<file path="config.mk">
export PLATFORM = asap7
export DESIGN_NAME = peri_serial_rx_flat
export DESIGN_NICKNAME = d
export VERILOG_FILES = /design/src/rtl/peri_serial_rx_if.sv /design/src/rtl/peri_serial_rx.sv /design/src/flat_wrapper.sv
export SDC_FILE = /design/constraint.sdc
export NUM_CORES = 1
export LEC_CHECK = 0
export BUFFER_PORTS_ARGS = -buffer_cell BUFx2_ASAP7_75t_R
export CORE_ASPECT_RATIO = 1.2
export CORE_UTILIZATION = 59
export CORNER = TC
export DETAILED_ROUTE_END_ITERATION = 8
export PLACE_DENSITY = 0.78
export SYNTH_ARGS = -nofsm -noshare
export SYNTH_HDL_FRONTEND = slang
export SYNTH_SLANG_ARGS = --single-unit
</file>
<file path="constraint.sdc">
# times in ps, capacitances in fF
create_clock -name clock -period 410 [get_ports clock]
set_clock_uncertainty 20 [all_clocks]
set_input_delay 82 -clock clock [delete_from_list [all_inputs] [get_ports clock]]
set_output_delay 82 -clock clock [all_outputs]
set_load 2 [all_outputs]
</file>
<file path="src/rtl/peri_serial_rx_if.sv">
// Bus between a serial peripheral link and its word consumer.
//   s_clk, s_data, s_cs_n : raw serial lines from the peripheral (asynchronous)
//   rx_ready, clear_err   : consumer acknowledge and sticky-flag clear
//   rx_data, rx_valid     : received word and its pending flag
//   busy, overrun,
//   frame_err             : receiver status
// The receiver connects through the slave modport; the consumer/driver
// side uses master.
`timescale 1ns/1ps
interface peri_serial_rx_if #(
  parameter int WIDTH = 16
);
  logic             s_clk;
  logic             s_data;
  logic             s_cs_n;
  logic             rx_ready;
  logic             clear_err;
  logic [WIDTH-1:0] rx_data;
  logic             rx_valid;
  logic             busy;
  logic             overrun;
  logic             frame_err;

  modport slave (
    input  s_clk, s_data, s_cs_n, rx_ready, clear_err,
    output rx_data, rx_valid, busy, overrun, frame_err
  );

  modport master (
    output s_clk, s_data, s_cs_n, rx_ready, clear_err,
    input  rx_data, rx_valid, busy, overrun, frame_err
  );
endinterface

</file>
<file path="src/rtl/peri_serial_rx.sv">
// Serial word receiver. Oversamples an asynchronous clocked serial link
// (s_clk / s_data / s_cs_n), assembles WIDTH-bit words and hands them to a
// consumer with a valid/ready style acknowledge. Dropped words and
// truncated frames raise sticky flags.
// Ports:
//   clock : system clock, rising edge
//   reset : synchronous, active-low
//   bus   : peri_serial_rx_if.slave (serial lines, consumer handshake, status)
`timescale 1ns/1ps
module peri_serial_rx #(
  parameter int WIDTH     = 16,
  parameter int MSB_FIRST = 1
) (
  input  logic           clock,
  input  logic           reset,
  peri_serial_rx_if.slave bus
);

  localparam int CNT_W = $clog2(WIDTH + 1);

  typedef enum logic [1:0] {IDLE = 2'd0, ARMED = 2'd1, SHIFT = 2'd2} state_t;

  logic             sclk_s1_q, sclk_s2_q, sclk_prev_q;
  logic             sdat_s1_q, sdat_s2_q;
  logic             cs_s1_q, cs_s2_q;
  logic [1:0]       settle_q;
  logic             edge_p0_q, bit_p0_q, cs_p0_q;
  state_t           state_q;
  logic [CNT_W-1:0] cnt_q, cnt_d;
  logic [WIDTH-1:0] shift_q, shift_d;
  logic [WIDTH-1:0] word_p1_q;
  logic             done_p1_q;
  logic [WIDTH-1:0] rx_data_q;
  logic             rx_valid_q, overrun_q, frame_err_q;
  logic             word_done, ferr_set, ovr_set;

  // Synchronizers and edge detect; p0 aligns edge, data bit and select so
  // a bit and a select deassertion seen together are handled in one cycle.
  always_ff @(posedge clock) begin
    if (!reset) begin
      sclk_s1_q   <= 1'b0;
      sclk_s2_q   <= 1'b0;
      sclk_prev_q <= 1'b0;
      sdat_s1_q   <= 1'b0;
      sdat_s2_q   <= 1'b0;
      cs_s1_q     <= 1'b1;
      cs_s2_q     <= 1'b1;
      settle_q    <= 2'd0;
      edge_p0_q   <= 1'b0;
      bit_p0_q    <= 1'b0;
      cs_p0_q     <= 1'b1;
    end else begin
      sclk_s1_q   <= bus.s_clk;
      sclk_s2_q   <= sclk_s1_q;
      sclk_prev_q <= sclk_s2_q;
      sdat_s1_q   <= bus.s_data;
      sdat_s2_q   <= sdat_s1_q;
      cs_s1_q     <= bus.s_cs_n;
      cs_s2_q     <= cs_s1_q;
      // Counts until the select pipeline holds a real pin sample rather
      // than its reset value of 1.
      settle_q    <= (settle_q == 2'd3) ? settle_q : settle_q + 2'd1;
      edge_p0_q   <= sclk_s2_q & ~sclk_prev_q;
      bit_p0_q    <= sdat_s2_q;
      cs_p0_q     <= cs_s2_q;
    end
  end

  always_comb begin
    shift_d = shift_q;
    cnt_d   = cnt_q;
    if (state_q == SHIFT && edge_p0_q) begin
      shift_d = (MSB_FIRST != 0) ? {shift_q[WIDTH-2:0], bit_p0_q}
                                 : {bit_p0_q, shift_q[WIDTH-1:1]};
      cnt_d   = cnt_q + CNT_W'(1);
    end
    word_done = (state_q == SHIFT) && (cnt_d == CNT_W'(WIDTH));
    // The bit on the same cycle as the select rise is counted first.
    ferr_set  = (state_q == SHIFT) && cs_p0_q && !word_done && (cnt_d != '0);
    ovr_set   = done_p1_q && rx_valid_q && !bus.rx_ready;
  end

  // Frame FSM; p1 carries a completed word to the output stage.
  always_ff @(posedge clock) begin
    if (!reset) begin
      state_q   <= IDLE;
      cnt_q     <= '0;
      shift_q   <= '0;
      word_p1_q <= '0;
      done_p1_q <= 1'b0;
    end else begin
      done_p1_q <= 1'b0;
      case (state_q)
        IDLE: begin
          // Without the settle wait, the reset value of the select
          // pipeline would arm the receiver in the middle of a frame.
          if (settle_q == 2'd3 && cs_p0_q) state_q <= ARMED;
        end
        ARMED: begin
          if (!cs_p0_q) begin
            state_q <= SHIFT;
            cnt_q   <= '0;
            shift_q <= '0;
          end
        end
        SHIFT: begin
          shift_q <= shift_d;
          cnt_q   <= word_done ? '0 : cnt_d;
          if (word_done) begin
            done_p1_q <= 1'b1;
            word_p1_q <= shift_d;
          end
          if (cs_p0_q) state_q <= ARMED;
        end
        default: state_q <= IDLE;
      endcase
    end
  end

  // Output stage: accept, hold or drop the completed word.
  always_ff @(posedge clock) begin
    if (!reset) begin
      rx_data_q   <= '0;
      rx_valid_q  <= 1'b0;
      overrun_q   <= 1'b0;
      frame_err_q <= 1'b0;
    end else begin
      if (done_p1_q) begin
        if (!rx_valid_q || bus.rx_ready) begin
          rx_data_q  <= word_p1_q;
          rx_valid_q <= 1'b1;
        end
      end else if (rx_valid_q && bus.rx_ready) begin
        rx_valid_q <= 1'b0;
      end
      // A set in the same cycle as clear_err wins.
      if (ovr_set)            overrun_q <= 1'b1;
      else if (bus.clear_err) overrun_q <= 1'b0;
      if (ferr_set)           frame_err_q <= 1'b1;
      else if (bus.clear_err) frame_err_q <= 1'b0;
    end
  end

  assign bus.rx_data   = rx_data_q;
  assign bus.rx_valid  = rx_valid_q;
  assign bus.busy      = (state_q == SHIFT);
  assign bus.overrun   = overrun_q;
  assign bus.frame_err = frame_err_q;

endmodule

</file>
<file path="src/flat_wrapper.sv">
// flat-port wrapper written by rule: the top's interface ports become plain ports
module peri_serial_rx_flat 
#(
  parameter int WIDTH     = 16,
  parameter int MSB_FIRST = 1
)
  (clock, reset, bus_s_clk, bus_s_data, bus_s_cs_n, bus_rx_ready, bus_clear_err, bus_rx_data, bus_rx_valid, bus_busy, bus_overrun, bus_frame_err);
  peri_serial_rx_if #(.WIDTH(WIDTH)) bus_i ();
  input  logic clock;
  input  logic reset;
  input wire logic [$bits(bus_i.s_clk)-1:0] bus_s_clk;
  input wire logic [$bits(bus_i.s_data)-1:0] bus_s_data;
  input wire logic [$bits(bus_i.s_cs_n)-1:0] bus_s_cs_n;
  input wire logic [$bits(bus_i.rx_ready)-1:0] bus_rx_ready;
  input wire logic [$bits(bus_i.clear_err)-1:0] bus_clear_err;
  output wire logic [$bits(bus_i.rx_data)-1:0] bus_rx_data;
  output wire logic [$bits(bus_i.rx_valid)-1:0] bus_rx_valid;
  output wire logic [$bits(bus_i.busy)-1:0] bus_busy;
  output wire logic [$bits(bus_i.overrun)-1:0] bus_overrun;
  output wire logic [$bits(bus_i.frame_err)-1:0] bus_frame_err;
  assign bus_i.s_clk = bus_s_clk;
  assign bus_i.s_data = bus_s_data;
  assign bus_i.s_cs_n = bus_s_cs_n;
  assign bus_i.rx_ready = bus_rx_ready;
  assign bus_i.clear_err = bus_clear_err;
  assign bus_rx_data = bus_i.rx_data;
  assign bus_rx_valid = bus_i.rx_valid;
  assign bus_busy = bus_i.busy;
  assign bus_overrun = bus_i.overrun;
  assign bus_frame_err = bus_i.frame_err;
  peri_serial_rx #(.WIDTH(WIDTH), .MSB_FIRST(MSB_FIRST)) u_core (.clock(clock), .reset(reset), .bus(bus_i));
endmodule
</file>
==> results.ini, run 1 <==
[routing]
drc = 0
drt-total-wl_um = 609
m2Wirelength_um = 264
initialDrtViolationCount = 93
vias = 2694
wl_m3_um = 280
wl_per_cell_um = 1.43
ant_nets = 0
dr_wl_m4_um = 46
drt_pass1_iterations = 3
vias_per_cell = 6.34

[yosys]
synth_top_area_share_pct = 46.6
ys_warn_count = 1
synthCells = 337
yosys-top-cells-count = 71 x DFFHQNx1, 56 x INVx1, 54 x OA211x2
synth_top_area_cell = DFFHQNx1
syn_avg_cell_area_um2 = 0.132
synthTopCellsByArea = DFFHQNx1 47%, OA211x2 14%, INVx1 5.5%
ys_types = 26
syn_nets = 344
syn_area_um2 = 44.4
synth_ff_type = DFFHQNx1
yosysSeqAreaShare_pct = 46.6
asyncSetResetFlopFracSynth_pct = 0
synth_seq_cells = 71
synth_most_common_cell = DFFHQNx1

[critical_path]
reg2regPathDepth = 5
ff2ff_setup_slack_ps = 81
cp.arrival_ps = 240
crit_type = register to output pin
cp-startpoint = u_core.state_q[1]$_SDFFE_PN0P_
critical_path_required_ps = 308
rr_endpoint = u_core.done_p1_q$_SDFF_PN0_
worstSetupStartpointType = register
end_kind = output pin
worstReg2RegStart = u_core.cnt_q[2]$_SDFFE_PN0P_
path_max_fanout = 9

[worst_hold_path]
holdPathEnd = u_core.sclk_s1_q$_SDFF_PN0_
hold_path_class = primary input to register
hold_depth = 2
hold_start = bus_s_clk

[timing]
finalSetupViolCount = 0
max_slew_margin_pct = 46.9
timing_hold_violations_final = 0
tns_ps = 0
maxSlewViolCount = 0
fin_crit_ps = 342
fmax_mhz = 2920
hold_slack_ps = 9.66
fin_ws_ps = 68.0
worst_pin_slew_ps = 170
fin_crit_sh_pct = 83.4
rsz0062_at_grt = no

[clock_tree]
post_cts_resized = 0
postCtsHoldBufs = 0
cts_sinks = 71
path_clk_slew_ps = 36
cts_buffer_depth = 2
cts_root_buf = BUFx2
htree_levels = 3
postCtsSetupBuffers = 0
clk_latency_ps = 65
cts_buffers = 9
cts_tree = done

[grt]
grt_start_max_net_pins = 61
grt_pass1_vias = 2471
grt-ovfl-total = 0
grtUsageTotal_pct = 7.01
grt_pass1_wl_mm = 1.07

[floorplan]
die_w_um = 9.92
dieArea_um2 = 114
fp.dieH_um = 11.5
num_rows = 34
core_area_um2 = 72.4
ioPinCount = 27
initial_core_util_pct = 61.4

[layout]
final_cells = 425
drive_above_1_share_pct = 40.3
fin_nets = 360
area_growth_pct = 9.51
antennaDiodeCount = 0

[placement]
dp_cells = 410
io_buffers = 26
place_hpwl_um = 434
pre_cts_slack_ps = 84.6
place_congestion = 0.506

[power_and_ir_drop]
power_mw = 0.370
power.leakage_nw = 48.4
power_density_nw_per_um2 = 7600
irDropWorstVdd_v = 0.00244

[run_status]
run_status = completed

[job]
cap_violations = 0

==> placed cells by master (no fill, tap or decap), types with 2 or more instances in the layout <==
cell type	count
OR4x1	2
INVx3	3
OR3x1	19
AO21x1	7
NAND2x1	22
BUFx2	35
AND3x1	4
AND2x2	25
OA21x2	5
OA211x2	54
OAI22x1	16
INVx1	56
BUFx3	4
DFFHQNx1	71
AO32x1	3
AO21x2	10
BUFx24	2
NOR2x1	9
==> layer usage <==
metal	part of all wire, %	vias to the layer above	GRT usage (%)
M7	0	-	0
M6	0	0	0
M5	2.8	0	3.30
M4	7.6	26	2.24
M3	46	92	12.8
M2	43	1406	16.2
M1	-	1170	-
==> layout make-up <==
cell class / instances / area, µm²
clock inverter: 3 / 0.219
timing repair buffer: 30 / 2.25
multi-input combinational: 184 / 19.3
clock buffer: 12 / 1.74
inverter: 57 / 2.51
fill: 397 / 23.7
sequential: 71 / 20.7
tap: 68 / 1.98
==> worst max-delay path, stage by stage, from the launching register on <==
cell and delay, ps:
DFFHQNx1 84, INVx1 27, AND2x2 38, BUFx2 28
==> per-stage QoR <==
stage | util, % | area (µm²)
2_1_floorplan | - | 44.4
3_3_place_gp | 64.5 | 46.7
3_5_place_dp | 64.5 | 46.7
4_1_cts | 67.2 | 48.7
5_1_grt | 67.2 | 48.7
6_report | 67.2 | 48.7
==> state kept, by name (all words and copies together), names as in the netlist <==
register	count
u_core.bus.rx_data	16
u_core.shift_q	16
u_core.word_p1_q	16
u_core.cnt_q	5
u_core.settle_q	2
u_core.state_q	2
u_core.bit_p0_q	1
u_core.bus.frame_err	1
u_core.bus.overrun	1
u_core.bus.rx_valid	1
u_core.cs_p0_q	1
u_core.cs_s1_q	1
u_core.cs_s2_q	1
u_core.done_p1_q	1
u_core.edge_p0_q	1
u_core.sclk_prev_q	1
u_core.sclk_s1_q	1
u_core.sclk_s2_q	1
u_core.sdat_s1_q	1
u_core.sdat_s2_q	1
==> worst max-delay path by stage <==
stage	end	slack [ps]	cells after the start
global route	bus_busy	56	3
detailed placement	u_core.done_p1_q$_SDFF_PN0_	85	5
global placement	u_core.done_p1_q$_SDFF_PN0_	90	5
finish	bus_busy	68	3
CTS	bus_busy	67	3
floorplan	u_core.done_p1_q$_SDFF_PN0_	105	6
==> logic make-up after synthesis <==
| group | Yosys count | synth area share, % |
|---|---|---|
| AO/OA/AOI/OAI | 99 | 26.2 |
| AND/OR/NAND/NOR | 85 | 17.2 |
| buffers and inverters | 82 | 10.0 |
| flip-flops | 71 | 46.6 |
==> power by group <==
part / switching (mW) / internal, mW
clock: 0.0718 / 0.0833
combinational: 0.00534 / 0.00317
sequential: 0.00142 / 0.205
No activity file was read; power rests on OpenSTA's default activity.
==> run 2, diff against run 1 <==
clock period = 350 ps   (was 410 ps; I/O delays follow)
==> run 2 against run 1 <==
Net effect:
- critical path depth is 2 higher
- register-to-register slack got worse by 56 ps
- non-clock buffer count increased by 7
- total power up 13%
- via count up 1.7%
- cell count up 1.6%
- die area stayed put
- flip-flop and latch count is the same
- cell area grew 0.99%
- sequential share of layout area fell by 0.42 points
- wire length rose by 2.0%
- largest cell class unchanged
==> results.ini, run 2 (synthesized netlist as in run 1, its figures left out) <==
[clock_tree]
cts_tree = done  ; unchanged
cts_buffer_depth = 2  ; unchanged
cts_sinks = 71  ; unchanged
htree_levels = 3  ; unchanged
path_clk_slew_ps = 36  ; about the same
cts_root_buf = BUFx2  ; unchanged
cts_buffers = 9  ; unchanged
postCtsSetupBuffers = 0  ; unchanged
clk_latency_ps = 63  ; was 65 ps

[timing]
max_slew_margin_pct = 65.5  ; was 46.9%
fin_crit_ps = 324
maxSlewViolCount = 0  ; unchanged
fin_crit_sh_pct = 92.7
fmax_mhz = 3080
rsz0062_at_grt = no  ; unchanged
tns_ps = 0  ; unchanged
worst_pin_slew_ps = 110  ; was 170 ps
timing_hold_violations_final = 0  ; unchanged
hold_slack_ps = 8.91  ; was 9.66 ps
finalSetupViolCount = 0  ; unchanged

[power_and_ir_drop]
power.leakage_nw = 49.4  ; was 48.4 nW
switching_share_pct = 22.1  ; was 21.2%
p_int_mw = 0.326  ; was 0.291 mW
pwr-share-clk_pct = 39.8  ; was 41.9%
power_mw = 0.419  ; was 0.370 mW
power_density_nw_per_um2 = 8520  ; was 7600 nW/µm²
switching_power_mw = 0.0928  ; was 0.0786 mW
combPwrFrac_pct = 2.6  ; was 2.3%
irDropWorstVdd_v = 0.00206  ; was 0.00244 V
p_seq_share_pct = 57.6  ; was 55.7%

[routing]
drt-total-wl_um = 621  ; was 609 µm
initialDrtViolationCount = 122  ; was 93
wl_per_cell_um = 1.44  ; was 1.43 µm
drc = 0  ; unchanged
ant_nets = 0  ; unchanged
dr_wl_m4_um = 40  ; was 46 µm
vias_per_cell = 6.34  ; about the same
wl_m3_um = 291  ; was 280 µm
drt_pass1_iterations = 4  ; was 3
vias = 2741  ; was 2694
m2Wirelength_um = 272  ; was 264 µm

[job]
cap_violations = 0  ; unchanged

[grt]
grt-ovfl-total = 0  ; unchanged
grt_pass1_vias = 2549  ; was 2471
grt_start_max_net_pins = 43  ; was 61
grtUsageTotal_pct = 7.14  ; was 7.01%
grt_pass1_wl_mm = 1.10  ; was 1.07 mm

[floorplan]
initial_core_util_pct = 61.4  ; unchanged
ioPinCount = 27  ; unchanged
die_w_um = 9.92  ; unchanged
core_area_um2 = 72.4  ; unchanged
num_rows = 34  ; unchanged
dieArea_um2 = 114  ; unchanged
fp.dieH_um = 11.5  ; unchanged

[layout]
layout_common_cells = 71 x DFFHQNx1, 56 x INVx1, 54 x OA211x2  ; unchanged
area_growth_pct = 10.6  ; was 9.51%
final_common_cell = DFFHQNx1  ; unchanged
fin_nets = 367  ; was 360
drive_above_1_share_pct = 41.5  ; was 40.3%
antennaDiodeCount = 0  ; unchanged

[placement]
place_congestion = 0.518  ; was 0.506
place_hpwl_um = 433  ; was 434 µm
io_buffers = 26  ; unchanged

[critical_path]
critical_path_required_ps = 380  ; was 308 ps
end_kind = register  ; was output pin
crit_type = register to register  ; was register to output pin
cp.arrival_ps = 355  ; was 240 ps
worstSetupStartpointType = register  ; unchanged
path_max_fanout = 17  ; was 9

[worst_hold_path]
hold_path_class = primary input to register  ; unchanged

[run_status]
run_status = completed  ; unchanged

-- run 2: final timing paths --
check,from,end,slack (ps),cells after the start
worst max-delay path,u_core.edge_p0_q$_SDFF_PN0_,u_core.done_p1_q$_SDFF_PN0_,26,5
worst min-delay path,bus_clear_err,u_core.bus.overrun$_SDFFE_PN0P_,9,4
worst max register to register,u_core.edge_p0_q$_SDFF_PN0_,u_core.done_p1_q$_SDFF_PN0_,26,5
worst min register to register,u_core.sdat_s1_q$_SDFF_PN0_,u_core.sdat_s2_q$_SDFF_PN0_,24,1
-- run 2: stage by stage --
stage	cell area [µm²]	instances	worst slack [ps]	util, %
5_1_grt	49.1	432	12.3	67.9
6_report	49.1	432	25.6	67.9
3_3_place_gp	47.2	414	34.3	65.2
4_1_cts	49.1	431	24.8	67.8
3_5_place_dp	47.2	414	29.4	65.2
2_1_floorplan	44.4	337	45.1	-
-- run 2: routing by layer --
metal | track usage, % | vias up | part of all wire (%)
M7 | 0 | - | 0
M6 | 0 | 0 | 0
M5 | 2.83 | 0 | 2.6
M4 | 2.06 | 20 | 6.4
M3 | 13.0 | 91 | 47
M2 | 17.4 | 1446 | 44
M1 | - | 1184 | -
-- run 2: power groups by stage --
| stage | Clock [mW] | Sequential [mW] | Combinational, mW |
|---|---|---|---|
| 2_1_floorplan | 0 | 0.252 | 0.00892 |
| 3_3_place_gp | 0 | 0.252 | 0.0102 |
| 3_5_place_dp | 0 | 0.252 | 0.0104 |
| 4_1_cts | 0.168 | 0.241 | 0.0107 |
| 5_1_grt | 0.175 | 0.242 | 0.0115 |
| 6_report | 0.167 | 0.242 | 0.0109 |
-- run 2: final cells by class --
cell class                      instances  area [µm²]
Clock buffer                           12        1.50
Clock inverter                          3       0.248
Fill cell                             393        23.2
Inverter                               57        2.51
Multi-Input combinational cell        184        19.3
Sequential cell                        71        20.7
Tap cell                               68        1.98
Timing Repair Buffer                   37        2.93
-- run 2: worst max-delay path, stage by stage, from the launching register on --
cell	delay, ps
DFFHQNx1	71
OR4x1	55
OR4x1	42
OA22x2	48
NOR2x2	41
AND2x2	32
-- run 2: what timing repair did --
action                                  4_1_cts  5_1_grt
endpoints found under the setup margin        0        0
resized for setup                             0        0
hold endpoints to repair                      2        1
hold buffers                                  2        1
==> run 3, diff against run 2 <==
clock period = 310 ps   (was 350 ps; I/O delays follow)
==> run 3 against run 2 <==
Net effect:
- count of clock-buffer cells in the layout grew 3
- worst setup slack lost 14 ps
- utilization grew 1.6 points
- clock power grew 31%
- critical path depth shrank 2
- combinational power grew 24%
- sequential share of layout area shrank 0.96 points
- cell count grew 2.3%
- cell area grew 2.3%
- highest routed layer unchanged
==> results.ini, run 3 (synthesized netlist as in run 1, its figures left out) <==
[clock_tree]
cts_sinks = 71  ; unchanged
cts_tree = done  ; unchanged
htree_levels = 3  ; unchanged
cts_root_buf = BUFx2  ; unchanged
cts_buffer_depth = 2  ; unchanged
post_cts_resized = 0  ; unchanged
cts_buffers = 9  ; unchanged
clk_latency_ps = 64  ; was 63 ps
path_clk_slew_ps = 38  ; was 36 ps

[floorplan]
ioPinCount = 27  ; unchanged
fp.dieH_um = 11.5  ; unchanged
num_rows = 34  ; unchanged
core_area_um2 = 72.4  ; unchanged
die_w_um = 9.92  ; unchanged
initial_core_util_pct = 61.4  ; unchanged
dieArea_um2 = 114  ; unchanged

[timing]
rsz0062_at_grt = no  ; unchanged
timing_hold_violations_final = 0  ; unchanged
maxSlewViolCount = 0  ; unchanged
fmax_mhz = 3350
tns_ps = 0  ; unchanged
worst_pin_slew_ps = 97.3  ; was 110 ps
fin_crit_sh_pct = 96.2
max_slew_margin_pct = 69.6  ; was 65.5%
fin_crit_ps = 298
finalSetupViolCount = 0  ; unchanged

[job]
cap_violations = 0  ; unchanged

[worst_hold_path]
hold_path_class = primary input to register  ; unchanged
holdPathEnd = u_core.sclk_s1_q$_SDFF_PN0_  ; was u_core.bus.overrun$_SDFFE_PN0P_
hold_depth = 3  ; was 4
hold_start = bus_s_clk  ; was bus_clear_err

[layout]
antennaDiodeCount = 0  ; unchanged
drive_above_1_share_pct = 43.0  ; was 41.5%
area_growth_pct = 13.2  ; was 10.6%
final_core_util_pct = 69.5  ; was 67.9%
nFillCells = 381  ; was 393
fin_nets = 376  ; was 367
layout_common_cells = 71 x DFFHQNx1, 56 x INVx1, 54 x OA211x2  ; unchanged
final_common_cell = DFFHQNx1  ; unchanged

[power_and_ir_drop]
switching_power_mw = 0.106  ; was 0.0928 mW
switching_share_pct = 21.0  ; was 22.1%
p_seq_share_pct = 53.9  ; was 57.6%
power_density_nw_per_um2 = 10000  ; was 8520 nW/µm²
p_int_mw = 0.399  ; was 0.326 mW
irDropWorstVdd_v = 0.00339  ; was 0.00206 V
combPwrFrac_pct = 2.7  ; was 2.6%
pwr-share-clk_pct = 43.4  ; was 39.8%
power.leakage_nw = 51.6  ; was 49.4 nW

[grt]
grt_start_max_net_pins = 33  ; was 43
grt_pass1_wl_mm = 1.10  ; about the same
grt_pass1_vias = 2617  ; was 2549
grtUsageTotal_pct = 7.17  ; was 7.14%
grt-ovfl-total = 0  ; unchanged

[critical_path]
end_kind = output pin  ; was register
reg2regPathDepth = 5  ; unchanged
crit_slowest_cell = DFFHQNx1  ; unchanged
ff2ff_setup_slack_ps = 13  ; was 26 ps
critical_path_required_ps = 228  ; was 380 ps
worstSetupStartpointType = register  ; unchanged
cp_top_family = flip-flops  ; was simple AND/OR/NAND/NOR gates
crit_path_max_incr_delay_ps = 64  ; was 71 ps
rr_endpoint = u_core.done_p1_q$_SDFF_PN0_  ; unchanged
cp_cell_sequence = BUFx3, AND2x2, BUFx2  ; was OR4x1, OR4x1, OA22x2, NOR2x2, AND2x2
cp-startpoint = u_core.state_q[0]$_SDFFE_PN0P_  ; was u_core.edge_p0_q$_SDFF_PN0_
crit_type = register to output pin  ; was register to register
worst-path-buf-inv = 2  ; was 0
worstReg2RegStart = u_core.cnt_q[2]$_SDFFE_PN0P_  ; was u_core.edge_p0_q$_SDFF_PN0_
path_max_fanout = 8  ; was 17
cp.arrival_ps = 216  ; was 355 ps

[routing]
drt_pass1_iterations = 3  ; was 4
ant_nets = 0  ; unchanged
vias_per_cell = 6.38  ; was 6.34
drc = 0  ; unchanged
wl_per_cell_um = 1.43  ; was 1.44 µm
vias = 2822  ; was 2741
drt-total-wl_um = 630  ; was 621 µm
initialDrtViolationCount = 45  ; was 122

[run_status]
run_status = completed  ; unchanged

[placement]
place_congestion = 0.514  ; was 0.518
io_buffers = 26  ; unchanged
place_hpwl_um = 456  ; was 433 µm

-- run 3: cell count changes in the layout (fill, tap and decap cells not counted) --
| cell | previous run | this run |
|---|---|---|
| BUFx3 | 6 | 14 |
| BUFx4f | 0 | 1 |
| INVx3 | 2 | 0 |
| BUFx10 | 2 | 4 |
| BUFx2 | 38 | 39 |
-- run 3: metrics by stage --
| step | hold slack, ps | cells | total power [mW] | cell area [µm²] | setup WS, ps |
|---|---|---|---|---|---|
| finish | 8.91 | 442 | 0.505 | 50.3 | 11.8 |
| global route | 2.73 | 442 | 0.515 | 50.3 | 1.81 |
| CTS | 6.12 | 442 | 0.506 | 50.3 | 10.7 |
| detailed placement | 26.5 | 421 | 0.297 | 47.8 | 15.6 |
| global placement | 25.8 | 421 | 0.297 | 47.8 | 21.5 |
| floorplan | 25.7 | 337 | 0.295 | 44.4 | 5.13 |
-- run 3: how the worst max path moves through the flow --
stage,end,cells past startpoint
floorplan,u_core.done_p1_q$_SDFF_PN0_,6
global placement,u_core.done_p1_q$_SDFF_PN0_,5
detailed placement,u_core.done_p1_q$_SDFF_PN0_,5
CTS,bus_busy,3
global route,u_core.done_p1_q$_SDFF_PN0_,5
finish,bus_busy,3
-- run 3: power groups by stage --
stage / clock network, mW / registers, mW / logic (mW)
2_1_floorplan: 0 / 0.285 / 0.0101
3_3_place_gp: 0 / 0.284 / 0.0125
3_5_place_dp: 0 / 0.285 / 0.0126
4_1_cts: 0.221 / 0.272 / 0.0135
5_1_grt: 0.228 / 0.272 / 0.0143
6_report: 0.219 / 0.272 / 0.0135
-- run 3: cell type report --
cell class              count  area [µm²]  area share (%)
inverters                  57        2.51            4.99
multi-input cells         184        19.3            38.3
clock inverters             1       0.102           0.203
flip-flops and latches     71        20.7            41.2
repair buffers             46        3.70            7.36
well taps                  68        1.98            3.94
clock buffers              15        2.03            4.03
-- run 3: worst register-to-register path, delay by kind of cell (launching register included) --
family / cells / stage delay [ps]
flops: 1 / 60
compound gates: 1 / 48
simple gates: 4 / 157
-- run 3: routing by layer --
metal	up-vias	wire (µm)	GRT usage, %
M7	-	0	0
M6	0	0	0
M5	0	17	3.15
M4	21	39	2.17
M3	107	302	13.6
M2	1491	269	16.4
M1	1203	-	-
-- run 3: what timing repair did --
item | 4_1_cts | 5_1_grt
hold buffers | 4 | 0
setup buffers | 1 | 0
hold endpoints to repair | 4 | 0
setup endpoints to repair | 1 | 0
